<file path="src/rtl/conv2d_mac3x3_pipe_pkg.sv">
// conv_pkg: shared constants, accumulation state type and saturation helper for conv2d_mac3x3_pipe
package conv_pkg;
  localparam int DW_DEF = 8;
  localparam int WW_DEF = 8;
  localparam int ACCW_DEF = 32;
  localparam int OW_DEF = 16;
  localparam int WIN_N = 9;
  typedef enum logic {IDLE, OPEN} acc_st_e;
  function automatic logic signed [63:0] sat(input logic signed [63:0] v, input int unsigned ow);
    logic signed [63:0] mx, mn;
    mx = (64'sd1 <<< (ow - 1)) - 64'sd1;
    mn = -mx - 64'sd1;
    return v > mx ? mx : v < mn ? mn : v;
  endfunction
endpackage

</file>
<file path="src/rtl/conv2d_mac3x3_pipe_if.sv">
// conv2d_mac3x3_pipe_if: beat-in / pixel-out handshake bundle for conv2d_mac3x3_pipe
interface conv2d_mac3x3_pipe_if
  import conv_pkg::*;
#(
  parameter int DW = DW_DEF,
  parameter int WW = WW_DEF,
  parameter int ACCW = ACCW_DEF,
  parameter int OW = OW_DEF
);
  logic in_valid;
  logic in_ready;
  logic in_first;
  logic in_last;
  logic [WIN_N*DW-1:0] win;
  logic [WIN_N*WW-1:0] wgt;
  logic signed [ACCW-1:0] bias;
  logic out_valid;
  logic out_ready;
  logic signed [OW-1:0] result;
  logic err_seq;
  modport master (
    output in_valid, in_first, in_last, win, wgt, bias, out_ready,
    input in_ready, out_valid, result, err_seq
  );
  modport slave (
    input in_valid, in_first, in_last, win, wgt, bias, out_ready,
    output in_ready, out_valid, result, err_seq
  );
endinterface

</file>
<file path="src/rtl/conv2d_mac3x3_pipe_sat.sv">
// conv_sat_clip: ACCW-to-OW signed saturator, rectifying negatives first when CONV2D_RELU_EN is defined
module conv_sat_clip
  import conv_pkg::*;
#(
  parameter int ACCW = ACCW_DEF,
  parameter int OW = OW_DEF
) (
  input logic signed [ACCW-1:0] a,
  output logic signed [OW-1:0] y
);
  logic signed [ACCW-1:0] r;
`ifdef CONV2D_RELU_EN
  assign r = a[ACCW-1] ? '0 : a;
`else
  assign r = a;
`endif
  assign y = OW'(sat(64'(r), OW));
endmodule

</file>
<file path="src/rtl/conv2d_mac3x3_pipe.sv">
// conv2d_mac3x3_pipe: pipelined 3x3 multi-channel MAC with bias and saturation (optional ReLU via CONV2D_RELU_EN)
module conv2d_mac3x3_pipe
  import conv_pkg::*;
#(
  parameter int DW = DW_DEF,
  parameter int WW = WW_DEF,
  parameter int ACCW = ACCW_DEF,
  parameter int OW = OW_DEF
) (
  input logic clk,
  input logic rst,
  conv2d_mac3x3_pipe_if.slave bus
);
  localparam int PW = DW + WW;
  localparam int RW = PW + 2;
  logic stall, acc_in, bad, eff_first;
  logic signed [ACCW-1:0] eff_bias;
  acc_st_e st;
  logic s1_v, s1_first, s1_last;
  logic signed [ACCW-1:0] s1_bias;
  logic signed [PW-1:0] s1_prod [WIN_N];
  logic s2_v, s2_first, s2_last;
  logic signed [ACCW-1:0] s2_bias;
  logic signed [RW-1:0] s2_row [3];
  logic signed [ACCW-1:0] acc, total, acc_next;
  logic signed [OW-1:0] sat_res;
  assign stall = bus.out_valid && !bus.out_ready;
  assign bus.in_ready = !stall && !rst;
  assign acc_in = bus.in_valid && bus.in_ready;
  // a missing first in IDLE or a repeated first in OPEN are both sequence errors
  assign bad = (st == IDLE) != bus.in_first;
  assign eff_first = bus.in_first || st == IDLE;
  assign eff_bias = (st == IDLE && !bus.in_first) ? '0 : bus.bias;
  assign total = ACCW'(s2_row[0]) + ACCW'(s2_row[1]) + ACCW'(s2_row[2]);
  assign acc_next = (s2_first ? s2_bias : acc) + total;
  conv_sat_clip #(.ACCW(ACCW), .OW(OW)) u_sat (.a(acc_next), .y(sat_res));
  always_ff @(posedge clk) begin
    if (rst) begin
      st <= IDLE;
      bus.err_seq <= 1'b0;
      s1_v <= 1'b0;
      s1_first <= 1'b0;
      s1_last <= 1'b0;
      s1_bias <= '0;
      s2_v <= 1'b0;
      s2_first <= 1'b0;
      s2_last <= 1'b0;
      s2_bias <= '0;
      acc <= '0;
      bus.out_valid <= 1'b0;
      bus.result <= '0;
    end else if (!stall) begin
      s1_v <= acc_in;
      if (acc_in) begin
        st <= bus.in_last ? IDLE : OPEN;
        bus.err_seq <= bus.err_seq | bad;
        s1_first <= eff_first;
        s1_last <= bus.in_last;
        s1_bias <= eff_bias;
        for (int k = 0; k < WIN_N; k++)
          s1_prod[k] <= PW'($signed(bus.win[k*DW +: DW])) * PW'($signed(bus.wgt[k*WW +: WW]));
      end
      s2_v <= s1_v;
      s2_first <= s1_first;
      s2_last <= s1_last;
      s2_bias <= s1_bias;
      for (int r = 0; r < 3; r++)
        s2_row[r] <= RW'(s1_prod[3*r]) + RW'(s1_prod[3*r+1]) + RW'(s1_prod[3*r+2]);
      if (s2_v) acc <= acc_next;
      bus.out_valid <= s2_v && s2_last;
      if (s2_v && s2_last) bus.result <= sat_res;
    end
  end
endmodule

</file>
<file path="src/flat_wrapper.sv">
// flat-port wrapper written by rule: the top's interface ports become plain ports
module conv2d_mac3x3_pipe_flat import conv_pkg::*;
#(
  parameter int DW = DW_DEF,
  parameter int WW = WW_DEF,
  parameter int ACCW = ACCW_DEF,
  parameter int OW = OW_DEF
)
  (clk, rst, bus_in_valid, bus_in_first, bus_in_last, bus_win, bus_wgt, bus_bias, bus_out_ready, bus_in_ready, bus_out_valid, bus_result, bus_err_seq);
  conv2d_mac3x3_pipe_if #(.DW(DW), .WW(WW), .ACCW(ACCW), .OW(OW)) bus_i ();
  input logic clk;
  input logic rst;
  input wire logic [$bits(bus_i.in_valid)-1:0] bus_in_valid;
  input wire logic [$bits(bus_i.in_first)-1:0] bus_in_first;
  input wire logic [$bits(bus_i.in_last)-1:0] bus_in_last;
  input wire logic [$bits(bus_i.win)-1:0] bus_win;
  input wire logic [$bits(bus_i.wgt)-1:0] bus_wgt;
  input wire logic [$bits(bus_i.bias)-1:0] bus_bias;
  input wire logic [$bits(bus_i.out_ready)-1:0] bus_out_ready;
  output wire logic [$bits(bus_i.in_ready)-1:0] bus_in_ready;
  output wire logic [$bits(bus_i.out_valid)-1:0] bus_out_valid;
  output wire logic [$bits(bus_i.result)-1:0] bus_result;
  output wire logic [$bits(bus_i.err_seq)-1:0] bus_err_seq;
  assign bus_i.in_valid = bus_in_valid;
  assign bus_i.in_first = bus_in_first;
  assign bus_i.in_last = bus_in_last;
  assign bus_i.win = bus_win;
  assign bus_i.wgt = bus_wgt;
  assign bus_i.bias = bus_bias;
  assign bus_i.out_ready = bus_out_ready;
  assign bus_in_ready = bus_i.in_ready;
  assign bus_out_valid = bus_i.out_valid;
  assign bus_result = bus_i.result;
  assign bus_err_seq = bus_i.err_seq;
  conv2d_mac3x3_pipe #(.DW(DW), .WW(WW), .ACCW(ACCW), .OW(OW)) u_core (.clk(clk), .rst(rst), .bus(bus_i));
endmodule
</file>
<file path="config.mk">
export PLATFORM = ihp-sg13g2
export DESIGN_NAME = conv2d_mac3x3_pipe_flat
export DESIGN_NICKNAME = d
export VERILOG_FILES = /design/src/rtl/conv2d_mac3x3_pipe_pkg.sv /design/src/rtl/conv2d_mac3x3_pipe_if.sv /design/src/rtl/conv2d_mac3x3_pipe_sat.sv /design/src/rtl/conv2d_mac3x3_pipe.sv /design/src/flat_wrapper.sv
export SDC_FILE = /design/constraint.sdc
export NUM_CORES = 2
export LEC_CHECK = 0
export ABC_CLOCK_PERIOD_IN_PS = 6460
export BUFFER_PORTS_ARGS = -buffer_cell sg13g2_buf_2
export CAP_MARGIN = 40
export CORE_ASPECT_RATIO = 0.75
export CORE_MARGIN = 20
export CORE_UTILIZATION = 60
export DETAILED_ROUTE_END_ITERATION = 10
export PLACE_DENSITY = 0.77
export SLEW_MARGIN = 20
export SYNTH_ARGS = -nofsm -noshare
export SYNTH_HDL_FRONTEND = slang
export SYNTH_SLANG_ARGS = --single-unit
</file>
<file path="constraint.sdc">
create_clock -name clk -period 6.46 [get_ports clk]
set_input_delay 1.292 -clock clk [delete_from_list [all_inputs] [get_ports clk]]
set_output_delay 1.292 -clock clk [all_outputs]
set_load 0.01 [all_outputs]
</file>
### Yosys cells after proc, flatten, opt, wreduce, memory -nomap -nowiden

Memories as Yosys holds them, arrays and structs flattened.
Cells that the tools add are included.

| operators by class | value |
|---|---|
| add/subtract/negate cells | 9 |
| bitwise operators | 3 |
| multiply operators | 9 |
| equality and inequality tests | 1 |
| multiplexer cells | 12 |
| magnitude comparators | 2 |
| reduce and logical (&&, ||, !) cells | 13 |

Operator list:

| cell | number |
|---|---|
| multiplier 8 x 8 -> 16 bit | 9 |
| 2-to-1 mux 32 bit | 2 |
| adder 17 x 16 -> 18 bit | 3 |
| adder 16 x 16 -> 17 bit | 3 |
| adder 32 x 20 -> 32 bit | 1 |
| > comparator 32 x 16 -> 1 bit, second input constant | 1 |
| < comparator 32 x 16 -> 1 bit, second input constant | 1 |
| 2-to-1 mux 16 bit | 2 |
| adder 19 x 18 -> 20 bit | 1 |
| adder 18 x 18 -> 19 bit | 1 |
| 2-to-1 mux 1 bit | 8 |
| AND reduction 2 bit | 3 |
| logical AND 1 bit | 5 |
| logical NOT 1 bit | 4 |
| NOT 1 bit | 2 |
| logical OR 1 bit | 1 |
| inequality test 1 bit | 1 |
| bitwise OR 1 bit | 1 |

| storage, ports and cells | value |
|---|---|
| register bits | 121 |
| memory bits (writable) | 198 |
| memories | 2 |
| output and inout bits | 19 |
| word-level logic and storage cells | 64 |

Memory list:

| memory | depth | width | read ports | clocked after memory_dff | write ports | RTL line | text |
|---|---|---|---|---|---|---|---|
| u_core.s1_prod | 9 | 16 | 9 | 0 | 9 | conv2d_mac3x3_pipe.sv:21 | `logic signed [PW-1:0] s1_prod [WIN_N];` |
| u_core.s2_row | 3 | 18 | 3 | 0 | 3 | conv2d_mac3x3_pipe.sv:24 | `logic signed [RW-1:0] s2_row [3];` |

### Depth between registers and ports, before layout

| logic depth | value |
|---|---|
| word-level depth | 9 |
| mapped depth | 31 |
| gate-level depth less buffers | 21 |

### Cells and area by module

From an unflattened synthesis, not the netlist that was laid out.

| unflattened totals | value |
|---|---|
| cell total of the unflattened synthesis | 8145 |
| area, all modules | 92997.6 sq um |

By module, submodules not included:

| module | area each (sq um) | seq. area each (sq um) | instances | cells each |
|---|---|---|---|---|
| conv2d_mac3x3_pipe | 92502.2 | 15627.4 | 1 | 8100 |
| conv_sat_clip | 495.3 | 0.0 | 1 | 45 |

### Worst setup path after synthesis

OpenSTA, ideal clock, no wires.

| timing path | value |
|---|---|
| path kind | input -> register |
| start | input port bus_wgt[17] |
| end | memory u_core.s1_prod[0][47] (netlist bit) |
| required time | 6.338 ns |
| arrival | 3.980 ns |
| cell stages on the path | 28 |
| setup slack | 2.358 ns |
| library setup time | 0.122 ns |
| cells stage by stage | buf_1 -> buf_4 -> and2_1 -> buf_1 -> a22oi_1 -> xnor2_1 -> xor2_1 -> nor2b_1 -> o21ai_1 -> o21ai_1 -> buf_1 -> a22oi_1 -> o21ai_1 -> buf_2 -> o21ai_1 -> a21oi_1 -> o21ai_1 -> a21o_1 -> buf_4 -> o21ai_1 -> nand4_1 -> a22oi_1 -> buf_1 -> a21oi_1 -> o21ai_1 -> a21o_1 -> a21oi_1 -> mux2_1 |

RTL lines:

| element | RTL line | text |
|---|---|---|
| start, declared | flat_wrapper.sv:17 | `input wire logic [$bits(bus_i.wgt)-1:0] bus_wgt;` |
| end, declared | conv2d_mac3x3_pipe.sv:21 |  |

### Worst setup path in the final report

| timing path | value |
|---|---|
| start | register u_core.s2_first |
| end | register u_core.bus.result[7] (netlist name) |

| between the ends | value |
|---|---|
| longest elaborated chain between the ends | 5 |

Ends and longest elaborated chain:

| element | RTL line | text |
|---|---|---|
| start, declared | conv2d_mac3x3_pipe.sv:22 | `logic s2_v, s2_first, s2_last;` |
| start signal, assigned | conv2d_mac3x3_pipe.sv:64 | `s2_first <= s1_first;` |
| 2-to-1 mux 32 bit (*) | conv2d_mac3x3_pipe.sv:35 | `assign acc_next = (s2_first ? s2_bias : acc) + total;` |
| adder 32 x 20 -> 32 bit (*) | conv2d_mac3x3_pipe.sv:35 |  |
| < comparator 32 x 16 -> 1 bit | conv2d_mac3x3_pipe_pkg.sv:13 | `return v > mx ? mx : v < mn ? mn : v;` |
| 2-to-1 mux 16 bit | conv2d_mac3x3_pipe_pkg.sv:13 |  |
| 2-to-1 mux 16 bit (*) | conv2d_mac3x3_pipe_pkg.sv:13 |  |

Mark *: on every way between the ends. The rest lies on a longest branch, timed or not.
A chain may end at the register's enable or synchronous reset.

==> impl_metrics.py <==
metrics = {
    "yosys": {
        "seq_area_frac_synth_pct": 17.58,
        "synth_area_um2": 88930,
        "ys_types": 38,
        "avgSynthCellArea_um2": 11.26,
        "ys_ff_latch": 319,
        "syn_inst": 7898,
        "yosysWarnings": 3,
    },
    "finish": {
        "utilization_pct": 61.85,
        "layout-area-overhead-vs-synth_pct": 1.563,
        "antenna_cells": 0,
        "n_fill_cell": 8224,
        "drive_above_1_share_pct": 3.640,
        "final_nets": 8068,
    },
    "sta": {
        "tightest_slew_ns": 0.5460,
        "rsz0062_at_grt": "false",
        "finClkSkew_ns": 0.008704,
        "fin_tns_setup_ns": 0,
        "clock.fmax_mhz": 207.4,
        "hold_viol": 0,
        "maxSlewHeadroom_pct": 78.22,
        "finalMaxSlewViolations": 0,
        "final.period_utilization_pct": 74.64,
        "final.hold.worst_slack_ns": 0.2849,
        "post-route-min-period_ns": 4.821,
        "drv_fanout": 0,
        "finalSetupViolCount": 0,
    },
    "routing": {
        "firstDrtPassIters": 5,
        "drtIter0Drc": 2666,
        "wirelength_um": 174800,
        "drtAntennaViolNets": 0,
        "wl_per_cell_um": 22.16,
        "avgViaCountPerCell": 6.115,
        "drc": 0,
        "num_vias": 48220,
    },
    "placement": {
        "routabilityCongestion": 0.5119,
        "io_buffers": 200,
        "dp_hpwl_um": 144400,
    },
    "power_and_ir_drop": {
        "power.leakage_nw": 3866,
        "power_mw": 15.91,
        "ir_worst_vdd_v": 0.01049,
        "p_int_mw": 8.748,
        "power_switching_mw": 7.153,
        "pwr-share-clk_pct": 10.8,
        "p_sw_share_pct": 44.97,
        "power_frac_seq_pct": 25.6,
        "p_per_area_nw_per_um2": 176.1,
        "p_comb_share_pct": 63.6,
    },
    "global_route": {
        "grt_pass1_wl_um": 280600,
        "antenna_found_initial": 0,
        "grt_pass1_vias": 46950,
        "grt-ovfl-total": 0,
        "grt_max_degree": 9,
        "grt_use_total_pct": 12.06,
    },
    "setup_path": {
        "cp_top_family": "compound AO/OA/AOI/OAI gates",
        "crit_chain": "buf_1 > mux2_1 > a21o_1 > nand3b_1 > and3_1 > a22oi_1 > a221oi_1 > o21ai_1 > a221oi_1 > a221oi_1 > nor3_2 > o21ai_1 > nand3_1 > nor2b_1 > xnor2_1 > and4_1 > and4_1 > nand4_1 > o21ai_1 > buf_1 > a21oi_2 > nor3_2",
        "cp.buffers_inverters": 2,
        "slowest_delay_ns": 0.43,
        "cp_data_required_time_ns": 6.61,
        "ff2ff_path_depth": 22,
        "slowest_stage": "o21ai_1",
        "cp.depth": 22,
        "crit_type": "register to register",
        "cp-start-kind": "register",
        "cp_max_fo": 8,
        "crit_path_end_kind": "register",
        "arrival_ns": 4.97,
    },
    "clock_tree": {
        "cts_buffers": 49,
        "clock_tree.root_cell": "buf_16",
        "clkSinkCount": 319,
        "cts_tree": "done",
        "ctsHoldBuffers": 0,
        "cts_buffer_depth": 3,
        "clk_pin_slew_worst_paths_ns": 0.03,
        "ctsResizeCount": 0,
        "cts_setup_buffers": 0,
        "clk_latency_ns": 0.28,
        "h-tree-depth": 3,
    },
    "floorplanning": {
        "dieWidth_um": 484.5,
        "die_height_um": 373.4,
        "die-area_um2": 180900,
        "boundaryPins": 201,
        "start_util_pct": 60.90,
        "core-area_um2": 146000,
        "tap_cells": 0,
        "row_count": 87,
    },
    "min_path": {
        "holdPathStages": 2,
        "hold_path_class": "register to register",
    },
    "flow_run": {
        "drv_cap": 0,
    },
    "run_status": {
        "outcome": "complete, no violations",
    },
}
-- layout by cell type (no fill, tap or decap), types with 74 or more instances in the layout --
master       n
xnor2_1   1022
dfrbpq_1   319
nor2_1     597
mux2_1      74
a21oi_1    524
tiehi      319
nor3_1     118
o21ai_1    952
nand3_1    154
a221oi_1   111
buf_2      200
or2_1      182
buf_1      437
nand2_1   1160
inv_1      303
a21o_1     135
nor2b_1    120
and2_1     215
nand2b_1   208
xor2_1     273
a22oi_1    204
-- power groups by stage --
| stage | logic [mW] | registers (mW) | clock network (mW) |
|---|---|---|---|
| after global placement | 9.64 | 4.07 | 0 |
| after CTS | 10.0 | 4.08 | 1.72 |
| after floorplan | 8.95 | 3.61 | 0 |
| after global routing | 11.2 | 4.15 | 1.79 |
| after detailed placement | 9.95 | 4.09 | 0 |
| final | 10.1 | 4.07 | 1.72 |
-- metrics by stage --
step	area (µm²)	worst slack (ns)	std cells
floorplan	91230	2.358	8216
global placement	88090	1.764	7835
detailed placement	88090	1.618	7835
CTS	90320	1.687	7885
global route	90320	1.314	7885
finish	90320	1.639	7885
-- layout make-up --
type	instances	area, µm²	area share, %
clock buffers	49	2223	2.461
clock inverters	1	5.443	0.006027
inverters	302	1644	1.820
multi-input cells	6258	63510	70.33
flip-flops and latches	319	15630	17.30
tie cells	319	2315	2.563
repair buffers	637	4986	5.521
-- registers in the layout, indices dropped and copies added, names as in the netlist --
name and count:
u_core.acc 32, u_core.bus.err_seq 1, u_core.bus.out_valid 1, u_core.bus.result 16, u_core.s1_bias 32, u_core.s1_first 1, u_core.s1_last 1, u_core.s1_prod 144
u_core.s1_v 1, u_core.s2_bias 32, u_core.s2_first 1, u_core.s2_last 1, u_core.s2_row 54, u_core.s2_v 1, u_core.st 1
-- worst register-to-register path: stages (launching register included) --
cell	delay [ns]
dfrbpq_1	0.29
buf_1	0.23
mux2_1	0.25
a21o_1	0.15
nand3b_1	0.07
and3_1	0.15
a22oi_1	0.15
a221oi_1	0.35
o21ai_1	0.18
a221oi_1	0.39
a221oi_1	0.28
nor3_2	0.20
o21ai_1	0.22
nand3_1	0.08
nor2b_1	0.12
xnor2_1	0.15
and4_1	0.19
and4_1	0.16
nand4_1	0.12
o21ai_1	0.43
buf_1	0.34
a21oi_2	0.13
nor3_2	0.07
-- Yosys cell counts (all sizes together) --
cell type	number	share of area [%]
and4	13	0.21
or3	25	0.36
tiehi	1	0.0082
nor3	131	1.4
nand3	154	1.6
nand2b	208	2.1
nor4	17	0.24
o21ai	952	9.7
nor2	598	4.9
nor2b	122	1.3
xnor2	1022	17
nand2	1161	9.5
and2	215	2.2
dfrbpq	319	18
or4	3	0.049
mux2	75	1.5
or2	182	1.9
xor2	273	4.5
a22oi	204	2.5
a221oi	111	1.8
buf	1018	9.1
inv	302	1.8
a21oi	541	5.6
nand4	69	0.84
a21o	135	1.9
nand3b	30	0.43
and3	17	0.24
-- kinds of logic after synthesis --
logic type      after synthesis  synth area share, %
compound gates             1943                21.57
xor+xnor                   1295                21.14
other cells                   1             0.008162
buf+inv                    1320                10.99
flops                       319                17.58
simple gates               2945                27.18
mux                          75                1.532
-- per-layer routing --
metal   wire, µm  track usage (%)  share of wire [%]
Metal2     86290            27.94                 49
Metal3     82800            20.88                 47
Metal4      5622          0.08577                3.2
Metal5        49                0              0.028
-- worst paths after layout --
kind	start	endpoint	slack [ns]
setup / recovery	u_core.s2_first	u_core.bus.result[7]	1.64
hold / removal	u_core.bus.err_seq	u_core.bus.err_seq	0.28
setup reg to reg	u_core.s2_first	u_core.bus.result[7]	1.64
hold reg to reg	u_core.bus.err_seq	u_core.bus.err_seq	0.28
Note: power is estimated with default switching activity, not from simulation.
